$ cat config.mk
export PLATFORM = asap7
export DESIGN_NAME = ring_reader
export DESIGN_NICKNAME = d
export VERILOG_FILES = /design/src/rtl/ring_reader.sv
export SDC_FILE = /design/constraint.sdc
export NUM_CORES = 1
export LEC_CHECK = 0
export ABC_AREA = 1
export BUFFER_PORTS_ARGS = -buffer_cell BUFx4_ASAP7_75t_R
export CORE_ASPECT_RATIO = 1.4
export CORE_UTILIZATION = 30
export CORNER = BC
export DETAILED_ROUTE_END_ITERATION = 7
export GPL_ROUTABILITY_DRIVEN = 0
export PLACE_DENSITY = 0.51
export SLEW_MARGIN = 20
export SYNTH_ARGS = -nofsm -noshare
export SYNTH_HDL_FRONTEND = slang
export SYNTH_SLANG_ARGS = --single-unit
$ cat constraint.sdc
# times in ps, capacitances in fF
create_clock -name clk -period 200 [get_ports clk]
set_input_delay 30 -clock clk [delete_from_list [all_inputs] [get_ports clk]]
set_output_delay 30 -clock clk [all_outputs]
set_load 5 [all_outputs]
$ cat src/rtl/ring_reader.sv
// Read sequencer for a circular RAM buffer, feeding a 3-entry valid/ready output queue.
// Read credit counts buffered plus in-flight words, so out_ready never reaches rd_en combinationally.
module ring_reader #(
  parameter int ADDR_WIDTH = 3,
  parameter int ADDR_LAST  = 7,
  parameter int DATA_WIDTH = 8
) (
  input  logic                  clk,
  input  logic                  reset,
  input  logic                  wr_en,
  output logic                  rd_en,
  output logic [ADDR_WIDTH-1:0] rd_addr,
  input  logic [DATA_WIDTH-1:0] ram_rdata,
  output logic [DATA_WIDTH-1:0] out_data,
  output logic                  out_valid,
  input  logic                  out_ready,
  output logic [ADDR_WIDTH:0]   level,
  output logic                  empty,
  output logic                  overflow
);

  localparam logic [ADDR_WIDTH-1:0] LAST_ADDR = ADDR_WIDTH'(ADDR_LAST);
  localparam logic [ADDR_WIDTH:0]   CAPACITY  = (ADDR_WIDTH+1)'(ADDR_LAST + 1);

  logic [ADDR_WIDTH:0]   level_q, level_d;
  logic [ADDR_WIDTH-1:0] rd_addr_q, rd_addr_d;
  logic                  rd_pending_q, rd_pending_d;
  logic                  overflow_q, overflow_d;
  logic [1:0]            buf_count_q, buf_count_d;
  logic [1:0]            head_q, head_d;
  logic [1:0]            tail_q, tail_d;
  logic [DATA_WIDTH-1:0] buf_mem_q [3];
  logic [DATA_WIDTH-1:0] buf_mem_d [3];
  logic                  push;
  logic                  pop;

  function automatic logic [1:0] next_idx(input logic [1:0] idx);
    return (idx == 2'd2) ? 2'd0 : idx + 2'd1;
  endfunction

  // A read is only issued when its word is guaranteed a buffer slot on arrival.
  assign rd_en     = (level_q != '0) &&
                     (({1'b0, buf_count_q} + {2'b00, rd_pending_q}) < 3'd3);
  assign push      = rd_pending_q;
  assign out_valid = (buf_count_q != 2'd0);
  assign pop       = out_valid && out_ready;

  assign rd_addr  = rd_addr_q;
  assign level    = level_q;
  assign empty    = (level_q == '0);
  assign overflow = overflow_q;
  assign out_data = out_valid ? buf_mem_q[head_q] : '0;

  always_comb begin
    level_d      = level_q;
    rd_addr_d    = rd_addr_q;
    rd_pending_d = rd_en;
    overflow_d   = overflow_q;
    buf_count_d  = buf_count_q;
    head_d       = head_q;
    tail_d       = tail_q;
    buf_mem_d    = buf_mem_q;

    if (rd_en) begin
      rd_addr_d = (rd_addr_q == LAST_ADDR) ? '0 : rd_addr_q + 1'b1;
    end

    if (wr_en && !rd_en) begin
      if (level_q == CAPACITY) begin
        overflow_d = 1'b1;
      end else begin
        level_d = level_q + 1'b1;
      end
    end else if (!wr_en && rd_en) begin
      level_d = level_q - 1'b1;
    end

    if (push) begin
      buf_mem_d[tail_q] = ram_rdata;
      tail_d            = next_idx(tail_q);
    end
    if (pop) begin
      head_d = next_idx(head_q);
    end
    case ({push, pop})
      2'b10:   buf_count_d = buf_count_q + 2'd1;
      2'b01:   buf_count_d = buf_count_q - 2'd1;
      default: buf_count_d = buf_count_q;
    endcase
  end

  // Clearing rd_pending drops any word still in flight from the RAM.
  always_ff @(posedge clk) begin
    if (reset) begin
      level_q      <= '0;
      rd_addr_q    <= '0;
      rd_pending_q <= 1'b0;
      overflow_q   <= 1'b0;
      buf_count_q  <= 2'd0;
      head_q       <= 2'd0;
      tail_q       <= 2'd0;
      buf_mem_q    <= '{default: '0};
    end else begin
      level_q      <= level_d;
      rd_addr_q    <= rd_addr_d;
      rd_pending_q <= rd_pending_d;
      overflow_q   <= overflow_d;
      buf_count_q  <= buf_count_d;
      head_q       <= head_d;
      tail_q       <= tail_d;
      buf_mem_q    <= buf_mem_d;
    end
  end

endmodule
==> flow_metrics.tcl, run 1 <==
set metrics [dict create \
    yosysUniqueCellTypes 22 \
    r2r_start "level[2]$_SDFFE_PP0P_" \
    multi_input_area_sq_um 15.1 \
    viasPerCell 5.40 \
    netlist_instances 245 \
    grt_pass1_wl_um 920 \
    grt_pass1_vias 2055 \
    vdd_drop_max_uv 8860 \
    post-synth-top-area-cell "DFFHQNx1" \
    ctsHoldBuffers 0 \
    antenna_left 0 \
    layout.nets 306 \
    synth.net_count 258 \
    ios 31 \
    drive_above_1_share_pct 42.2 \
    core_area_sq_um 93.7 \
    finalWirelength_um 542 \
    rsz0062_at_grt "true" \
    clock_path_buffers 2 \
    tritoncts "built" \
    grt_max_degree 17 \
    dieArea_sq_um 141 \
    die_w_um 10.3 \
    p_leak_nw 25.4 \
    grtUsagem2_pct 9.99 \
    first_pass_iters 4 \
    status "finished with violations" \
    dp_hpwl_um 402 \
    fin_area_sq_um 37.7 \
    synth.avg_cell_area_sq_um 0.119 \
    setup_viol 8 \
    grt_usage_pct 5.14 \
    drv_cap 0 \
    vias 2043 \
    final_core_util_pct 40.2 \
    clkLatencyLatePin_ps 42 \
    ys_warn_count 1 \
    fmax_mhz 4570 \
    crit_fanout 5 \
    synth_area_leaders "DFFHQNx1 39%, OA211x2 9.6%, NAND2x1 8.7%, INVx1 8.1%, AND2x2 4.5%" \
    violations "setup timing" \
    clkTransAtPathRegs_ps 18 \
    drc 0 \
    r2r_slack_ps 23 \
    grt_overflow 0 \
    syn_to_final_growth_pct 29.2 \
    whs_endpoint "push$_SDFF_PP0_" \
    power_density_nw_per_um2 42500 \
    setup_ws_ps -18.8 \
    diodes 0 \
    worstMarginPinSlew_ps 48.9 \
    dr.first_iter.drc_count 41 \
    crit_required_ps 170 \
    final_hold_viol_count 0 \
    initial_utilization_pct 31.1 \
    grtUsagem4_pct 2.28 \
    ys_ff_latch 39 \
    fin_skew_ps 2.09 \
    port_buffers 30 \
    wl_per_cell_um 1.43 \
    syn_area_sq_um 29.2 \
    worstHoldStart "reset" \
    maxSlewHeadroom_pct 84.7 \
    numClockSinks 39 \
    cp-end-kind "primary output" \
    slew_viol_final 0 \
    seqCellArea_sq_um 11.4 \
    cts-buffers-inserted 5 \
    criticalPathCategory "flop to primary output" \
    nFillCells 524 \
    period_share_pct 109 \
    cts_max_level 2 \
    num_rows 42 \
    rr_endpoint "level[2]$_SDFFE_PP0P_" \
    crit_arrival_ps 189 \
    post-route-min-period_ps 219 \
    reg2reg_depth 8 \
    startpoint_type "flop" \
    holdPathStages 2 \
    cts-root-buf "BUFx4" \
    hp-class "input port to flop" \
    die-height_um 13.7 \
    total_power_mw 1.60 \
    synthDominantCellAreaShare_pct 39.0 \
    seq_area_frac_synth_pct 39.0 \
    busiest_layer "M3" \
    m3_usage_pct 10.9 \
    dpl_cell_area_sq_um 35.0 \
]
[metrics by stage]
step           setup slack (ps)  setup TNS, ps  hold slack [ps]  cells
5_1_grt                   -26.8           -205            0.163    378
3_3_place_gp               18.1              0             46.0    361
4_1_cts                   -19.1           -148             1.16    376
3_5_place_dp               14.9              0             45.7    361
2_1_floorplan            0.0723              0             26.4    245
6_report                  -18.8           -144             1.88    378
[what timing repair did]
action,4_1_cts,5_1_grt
setup buffers,5,2
endpoints found under the setup margin,8,10
resized for setup,26,2
pin swaps,7,7
cloned,2,0
[metal layers]
| layer | part of all wire (%) | vias to the layer above | wire, um |
|---|---|---|---|
| M2 | 39 | 1077 | 211 |
| M1 | - | 874 | - |
| M7 | 0 | - | 0 |
| M4 | 7.4 | 13 | 40 |
| M5 | 2.8 | 0 | 15 |
| M6 | 0 | 0 | 0 |
| M3 | 51 | 79 | 275 |
[placed cells by master (no fill, tap or decap)]
| cell | Yosys | final |
|---|---|---|
| OA21x2 | 7 | 7 |
| NOR2x1 | 14 | 13 |
| OR2x2 | 1 | 1 |
| OAI21x1 | 5 | 5 |
| NAND2x2 | 3 | 3 |
| BUFx3 | 1 | 18 |
| AND2x2 | 15 | 14 |
| BUFx6f | 1 | 9 |
| AND4x1 | 1 | 1 |
| AO21x1 | 14 | 14 |
| AND2x4 | 0 | 2 |
| DFFHQNx1 | 39 | 36 |
| NOR3x1 | 3 | 3 |
| AO22x2 | 0 | 4 |
| OR3x1 | 1 | 1 |
| AO22x1 | 8 | 4 |
| INVx2 | 0 | 3 |
| BUFx4 | 0 | 27 |
| INVx1 | 54 | 51 |
| DFFHQNx2 | 0 | 3 |
| AND3x1 | 7 | 7 |
| FAx1 | 1 | 1 |
| NOR2x2 | 4 | 6 |
| OA211x2 | 24 | 24 |
| BUFx12 | 0 | 3 |
| AOI21x1 | 5 | 5 |
| NAND2x1 | 29 | 29 |
[cells by family after synthesis]
logic type / Yosys count / share of synthesized area, %
AOI/OAI and AO/OA: 63 / 23.8
DFF: 39 / 39.0
and+or+nand+nor: 78 / 25.6
adders and majority gates: 1 / 0.700
buffers and inverters: 64 / 10.9
[worst max-delay path by stage]
stage,startpoint,endpoint
global route,head_q[1]$_SDFFE_PP0P_,out_data[3]
finish,head_q[0]$_SDFFE_PP0P_,out_data[0]
floorplan,level[3]$_SDFFE_PP0P_,level[2]$_SDFFE_PP0P_
CTS,head_q[0]$_SDFFE_PP0P_,out_data[5]
global placement,head_q[1]$_SDFFE_PP0P_,out_data[2]
detailed placement,head_q[1]$_SDFFE_PP0P_,out_data[2]
[sequential cells by signal, summed over array words and instances (netlist names)]
name	cells
tail_q	2
buf_mem_q	24
head_q	2
buf_count_q	2
level	4
overflow	1
rd_addr	3
push	1
[worst max-delay path: stages (launching register included)]
cell and delay, ps:
DFFHQNx2 58, AND2x4 24, AO22x1 19, AO21x1 16, AND2x2 15, BUFx6f 14
[cell usage after synthesis, drive strengths merged]
cell type / count
INV: 54
DFFHQN: 39
NAND2: 32
OA211: 24
NOR2: 18
AND2: 15
AO21: 14
BUF: 10
AO22: 8
AND3: 7
OA21: 7
AOI21: 5
OAI21: 5
NOR3: 3
AND4: 1
FA: 1
OR2: 1
OR3: 1
[layout make-up]
class / instances / share of cell area, %
inverter: 54 / 6.38
multi-input combinational: 144 / 40.0
tap: 84 / 6.50
clock buffer: 8 / 3.21
timing repair buffer: 49 / 13.6
sequential: 39 / 30.3
[report_power, final]
| group | total, mW | internal, mW | switching [mW] |
|---|---|---|---|
| Combinational | 0.846 | 0.383 | 0.462 |
| Sequential | 0.491 | 0.438 | 0.0531 |
| Clock | 0.265 | 0.161 | 0.104 |
No activity file was read; power rests on OpenSTA's default activity.
==> run 2, diff against run 1 <==
- CELL_PAD_IN_SITES_DETAIL_PLACEMENT: unset -> 0
- CELL_PAD_IN_SITES_GLOBAL_PLACEMENT: unset -> 1
- PLACE_DENSITY: 0.51 -> 0.61
==> flow_metrics.tcl, run 2 (synthesis results as in run 1) <==
set metrics [dict create \
    syn_to_final_growth_pct 28.7 \
    drive_above_1_share_pct 42.2 \
    final_hold_viol_count 0 \
    power_density_nw_per_um2 40900 \
    num_rows 42 \
    drv_cap 0 \
    vias 1976 \
    reg2reg_depth 8 \
    worstMarginPinSlew_ps 43.5 \
    top_register "buf_mem_q" \
    dieArea_sq_um 141 \
    maxSlewHeadroom_pct 86.4 \
    cts-buffers-inserted 5 \
    crit_start "head_q[1]$_SDFFE_PP0P_" \
    grt_overflow 0 \
    fin_area_sq_um 37.5 \
    violations "setup timing" \
    hp-class "input port to flop" \
    crit_arrival_ps 185 \
    dpl_cell_area_sq_um 35.2 \
    swShare_pct 39.4 \
    final_common_cell "INVx1" \
    dr_wl_m3_um 252 \
    setup_viol 8 \
    p_sw_uw 605 \
    fmax_mhz 4650 \
    die_w_um 10.3 \
    drc 0 \
    diodes 0 \
    die-height_um 13.7 \
    cp-end-kind "primary output" \
    p_seq_share_pct 31.6 \
    grt_max_degree 19 \
    grt_pass1_wl_um 896 \
    fin_skew_ps 1.81 \
    grt_pass1_vias 1995 \
    criticalPathCategory "flop to primary output" \
    r2r_slack_ps 25 \
    crit_required_ps 170 \
    nFillCells 523 \
    rr_endpoint "level[0]$_SDFFE_PP0P_" \
    p_comb_share_pct 55.3 \
    initial_utilization_pct 31.1 \
    cts-root-buf "BUFx4" \
    mostFrequentLayoutCells "51 x INVx1, 36 x DFFHQNx1, 29 x NAND2x1" \
    p_leak_nw 25.2 \
    rsz0062_at_grt "true" \
    status "finished with violations" \
    grt_usage_pct 4.93 \
    p_int_uw 930 \
    r2r_start "level[2]$_SDFFE_PP0P_" \
    finalWirelength_um 523 \
    post-route-min-period_ps 215 \
    dp_hpwl_um 402 \
    numClockSinks 39 \
    clock_path_buffers 2 \
    setup_ws_ps -15.1 \
    crit_fanout 2 \
    clkLatencyLatePin_ps 41 \
    dr.first_iter.drc_count 33 \
    m4_length_um 34 \
    cts_max_level 2 \
    total_power_mw 1.54 \
    tritoncts "built" \
    startpoint_type "flop" \
    antenna_left 0 \
    core_area_sq_um 93.7 \
    vdd_drop_max_uv 8230 \
    clkPwrFrac_pct 13.1 \
    period_share_pct 108 \
    wl_per_cell_um 1.38 \
    layout.nets 306 \
    finalSetupTns_ps -113 \
    endpoint "out_data[0]" \
    viasPerCell 5.23 \
    slew_viol_final 0 \
    drt-m2-wl_um 221 \
    ios 31 \
    largest_register_ffs 24 \
    first_pass_iters 4 \
    port_buffers 30 \
    clkTransAtPathRegs_ps 16 \
]
run 2: worst min path at each step:
| stage | from | end | slack, ps | cells after the start |
|---|---|---|---|---|
| 2_1_floorplan | reset | push$_SDFF_PP0_ | 26 | 1 |
| 3_3_place_gp | overflow$_SDFFE_PP0P_ | overflow$_SDFFE_PP0P_ | 47 | 2 |
| 3_5_place_dp | overflow$_SDFFE_PP0P_ | overflow$_SDFFE_PP0P_ | 47 | 2 |
| 4_1_cts | reset | push$_SDFF_PP0_ | 3 | 2 |
| 5_1_grt | reset | push$_SDFF_PP0_ | 2 | 2 |
| 6_report | reset | push$_SDFF_PP0_ | 3 | 2 |
run 2: layout make-up:
| type | instances | area [sq um] | share of cell area, % |
|---|---|---|---|
| Clock buffer | 8 | 0.889 | 2.37 |
| Multi-Input combinational cell | 142 | 14.8 | 39.5 |
| Tap cell | 84 | 2.45 | 6.52 |
| Timing Repair Buffer | 51 | 5.54 | 14.8 |
| Inverter | 54 | 2.41 | 6.41 |
| Sequential cell | 39 | 11.4 | 30.4 |
run 2: critical path, cell delays in order, from the launching register on:
cell and delay, ps:
DFFHQNx1 43, BUFx3 18, BUFx6f 12, NOR2x2 8, AO22x2 19, AO21x1 15, AND2x2 15, BUFx6f 13
run 2: power groups by stage:
stage               clock network, mW  registers [mW]  logic, mW
global placement                    0           0.496      0.794
finish                          0.202           0.485      0.848
floorplan                           0           0.499      0.607
global route                    0.214           0.489      0.892
detailed placement                  0           0.496      0.796
CTS                             0.205           0.485      0.836
run 2: timing repair:
action | 4_1_cts | 5_1_grt
hold buffers | 0 | 0
endpoints found under the setup margin | 8 | 9
pin swaps | 3 | 3
gates resized for setup | 20 | 12
setup buffers | 6 | 1
cloned | 0 | 0
run 2: stage by stage:
step                utilization, %  hold WS [ps]  setup WS, ps  std cells
global route                  40.1          2.25         -21.7        378
finish                        40.1          3.44         -15.1        378
detailed placement            37.6          47.1          15.3        363
global placement              37.6          47.2          16.2        363
floorplan                        -          26.4        0.0723        245
CTS                           39.6          3.11         -17.1        377
run 2: routing by layer:
layer  GRT usage (%)  share of wire [%]  vias to the layer above
M2              10.2                 42                     1030
M3              10.1                 48                       61
M6                 0                  0                        0
M7                 0                  0                        -
M5              1.72                2.9                        0
M1                 -                  -                      872
M4              1.91                6.5                       13
==> run 3, diff against run 2 <==
- CTS_BUF_LIST: unset -> BUFx8_ASAP7_75t_R
==> flow_metrics.tcl, run 3 (synthesis results as in run 1) <==
set metrics [dict create \
    status "finished with violations" \
    violations "setup timing" \
    slew_viol_final 0 \
    cts-buffers-inserted 5 \
    fin_area_sq_um 37.7 \
    syn_to_final_growth_pct 29.1 \
    crit_fanout 2 \
    dpl_cell_area_sq_um 35.2 \
    grt_max_degree 19 \
    worstMarginPinSlew_ps 45.9 \
    crit_required_ps 170 \
    clock_path_buffers 2 \
    clkTransAtPathRegs_ps 11 \
    mostFrequentLayoutCells "54 x INVx1, 36 x DFFHQNx1, 29 x NAND2x1" \
    final_hold_viol_count 0 \
    largest_register_ffs 24 \
    core_area_sq_um 93.7 \
    drc 0 \
    grt_usage_pct 4.97 \
    drive_above_1_share_pct 41.2 \
    rsz0062_at_grt "true" \
    startpoint_type "flop" \
    crit_arrival_ps 179 \
    ctsHoldBuffers 0 \
    period_share_pct 104 \
    fin_skew_ps 1.25 \
    dp_hpwl_um 402 \
    die_w_um 10.3 \
    tritoncts "built" \
    viasPerCell 5.26 \
    diodes 0 \
    port_buffers 30 \
    grt_overflow 0 \
    setup_ws_ps -8.91 \
    top_layer_used "M5" \
    wl_per_cell_um 1.39 \
    clkLatencyLatePin_ps 36 \
    multi_input_area_sq_um 14.8 \
    antenna_left 0 \
    grt_pass1_vias 1993 \
    post-route-min-period_ps 209 \
    dieArea_sq_um 141 \
    initial_utilization_pct 31.1 \
    vdd_drop_max_uv 8970 \
    ios 31 \
    fmax_mhz 4790 \
    final_common_cell "INVx1" \
    final_core_util_pct 40.2 \
    drt-m2-wl_um 223 \
    layout.nets 306 \
    seqCellArea_sq_um 11.4 \
    criticalPathCategory "flop to primary output" \
    cts-root-buf "BUFx8" \
    top_register "buf_mem_q" \
    p_leak_nw 25.3 \
    hp-class "input port to flop" \
    die-height_um 13.7 \
    finalWirelength_um 527 \
    total_power_mw 1.55 \
    dr.first_iter.drc_count 31 \
    numClockSinks 39 \
    nFillCells 525 \
    dr_wl_m3_um 255 \
    first_pass_iters 3 \
    cp-end-kind "primary output" \
    power_density_nw_per_um2 41200 \
    setup_viol 8 \
    num_rows 42 \
    m4_length_um 33 \
    cts_max_level 2 \
    vias 1987 \
    drv_cap 0 \
    maxSlewHeadroom_pct 85.7 \
    grt_pass1_wl_um 902 \
]
## run 3: changes by cell type in the layout (fill, tap and decap cells not counted)
cell    change
BUFx12      -1
BUFx4       -5
INVx1       +3
BUFx2       -2
BUFx8       +5
## run 3: metrics by stage
| stage | worst slack (ps) | std cells | TNS (ps) | hold slack (ps) |
|---|---|---|---|---|
| floorplan | 0.0723 | 245 | 0 | 26.4 |
| CTS | -10.7 | 377 | -82.7 | 9.50 |
| detailed placement | 15.3 | 363 | 0 | 47.1 |
| finish | -8.91 | 378 | -64.0 | 9.78 |
| global placement | 16.2 | 363 | 0 | 47.2 |
| global route | -15.5 | 378 | -116 | 8.62 |
## run 3: cell type report
| cell class | count | share of cell area [%] |
|---|---|---|
| tap | 84 | 6.50 |
| sequential | 39 | 30.3 |
| inverter | 54 | 6.35 |
| clock inverter | 3 | 0.387 |
| clock buffer | 5 | 2.32 |
| multi-input combinational | 142 | 39.4 |
| timing repair buffer | 51 | 14.7 |
## run 3: path summary, 6_finish.rpt
| check | startpoint | to | slack (ps) | cells after the start |
|---|---|---|---|---|
| worst min-delay path | reset | push$_SDFF_PP0_ | 10 | 2 |
| worst min register to register | overflow$_SDFFE_PP0P_ | overflow$_SDFFE_PP0P_ | 48 | 2 |
| worst max register to register | level[2]$_SDFFE_PP0P_ | level[3]$_SDFFE_PP0P_ | 25 | 9 |
| worst max-delay path | head_q[1]$_SDFFE_PP0P_ | out_data[0] | -9 | 7 |
## run 3: critical path: stages (launching register included)
cell      delay [ps]
DFFHQNx1          41
BUFx3             18
BUFx6f            12
NOR2x2             8
AO22x2            19
AO21x1            15
AND2x2            15
BUFx6f            14
## run 3: routing by layer
metal  track usage (%)  up-vias
M4                1.91       13
M7                   0        -
M1                   -      872
M2                10.3     1045
M3                10.1       57
M6                   0        0
M5                1.81        0
## run 3: where the power goes
| part | switching, mW | total, mW | internal, mW |
|---|---|---|---|
| Combinational | 0.462 | 0.847 | 0.385 |
| Sequential | 0.0471 | 0.487 | 0.440 |
| Clock | 0.102 | 0.219 | 0.117 |
## run 3: timing repair
action                                  in CTS  in global routing
setup buffers                                6                  1
pin swaps                                    3                  3
resized for setup                           20                 10
endpoints found under the setup margin       8                  8
cloned                                       0                  0
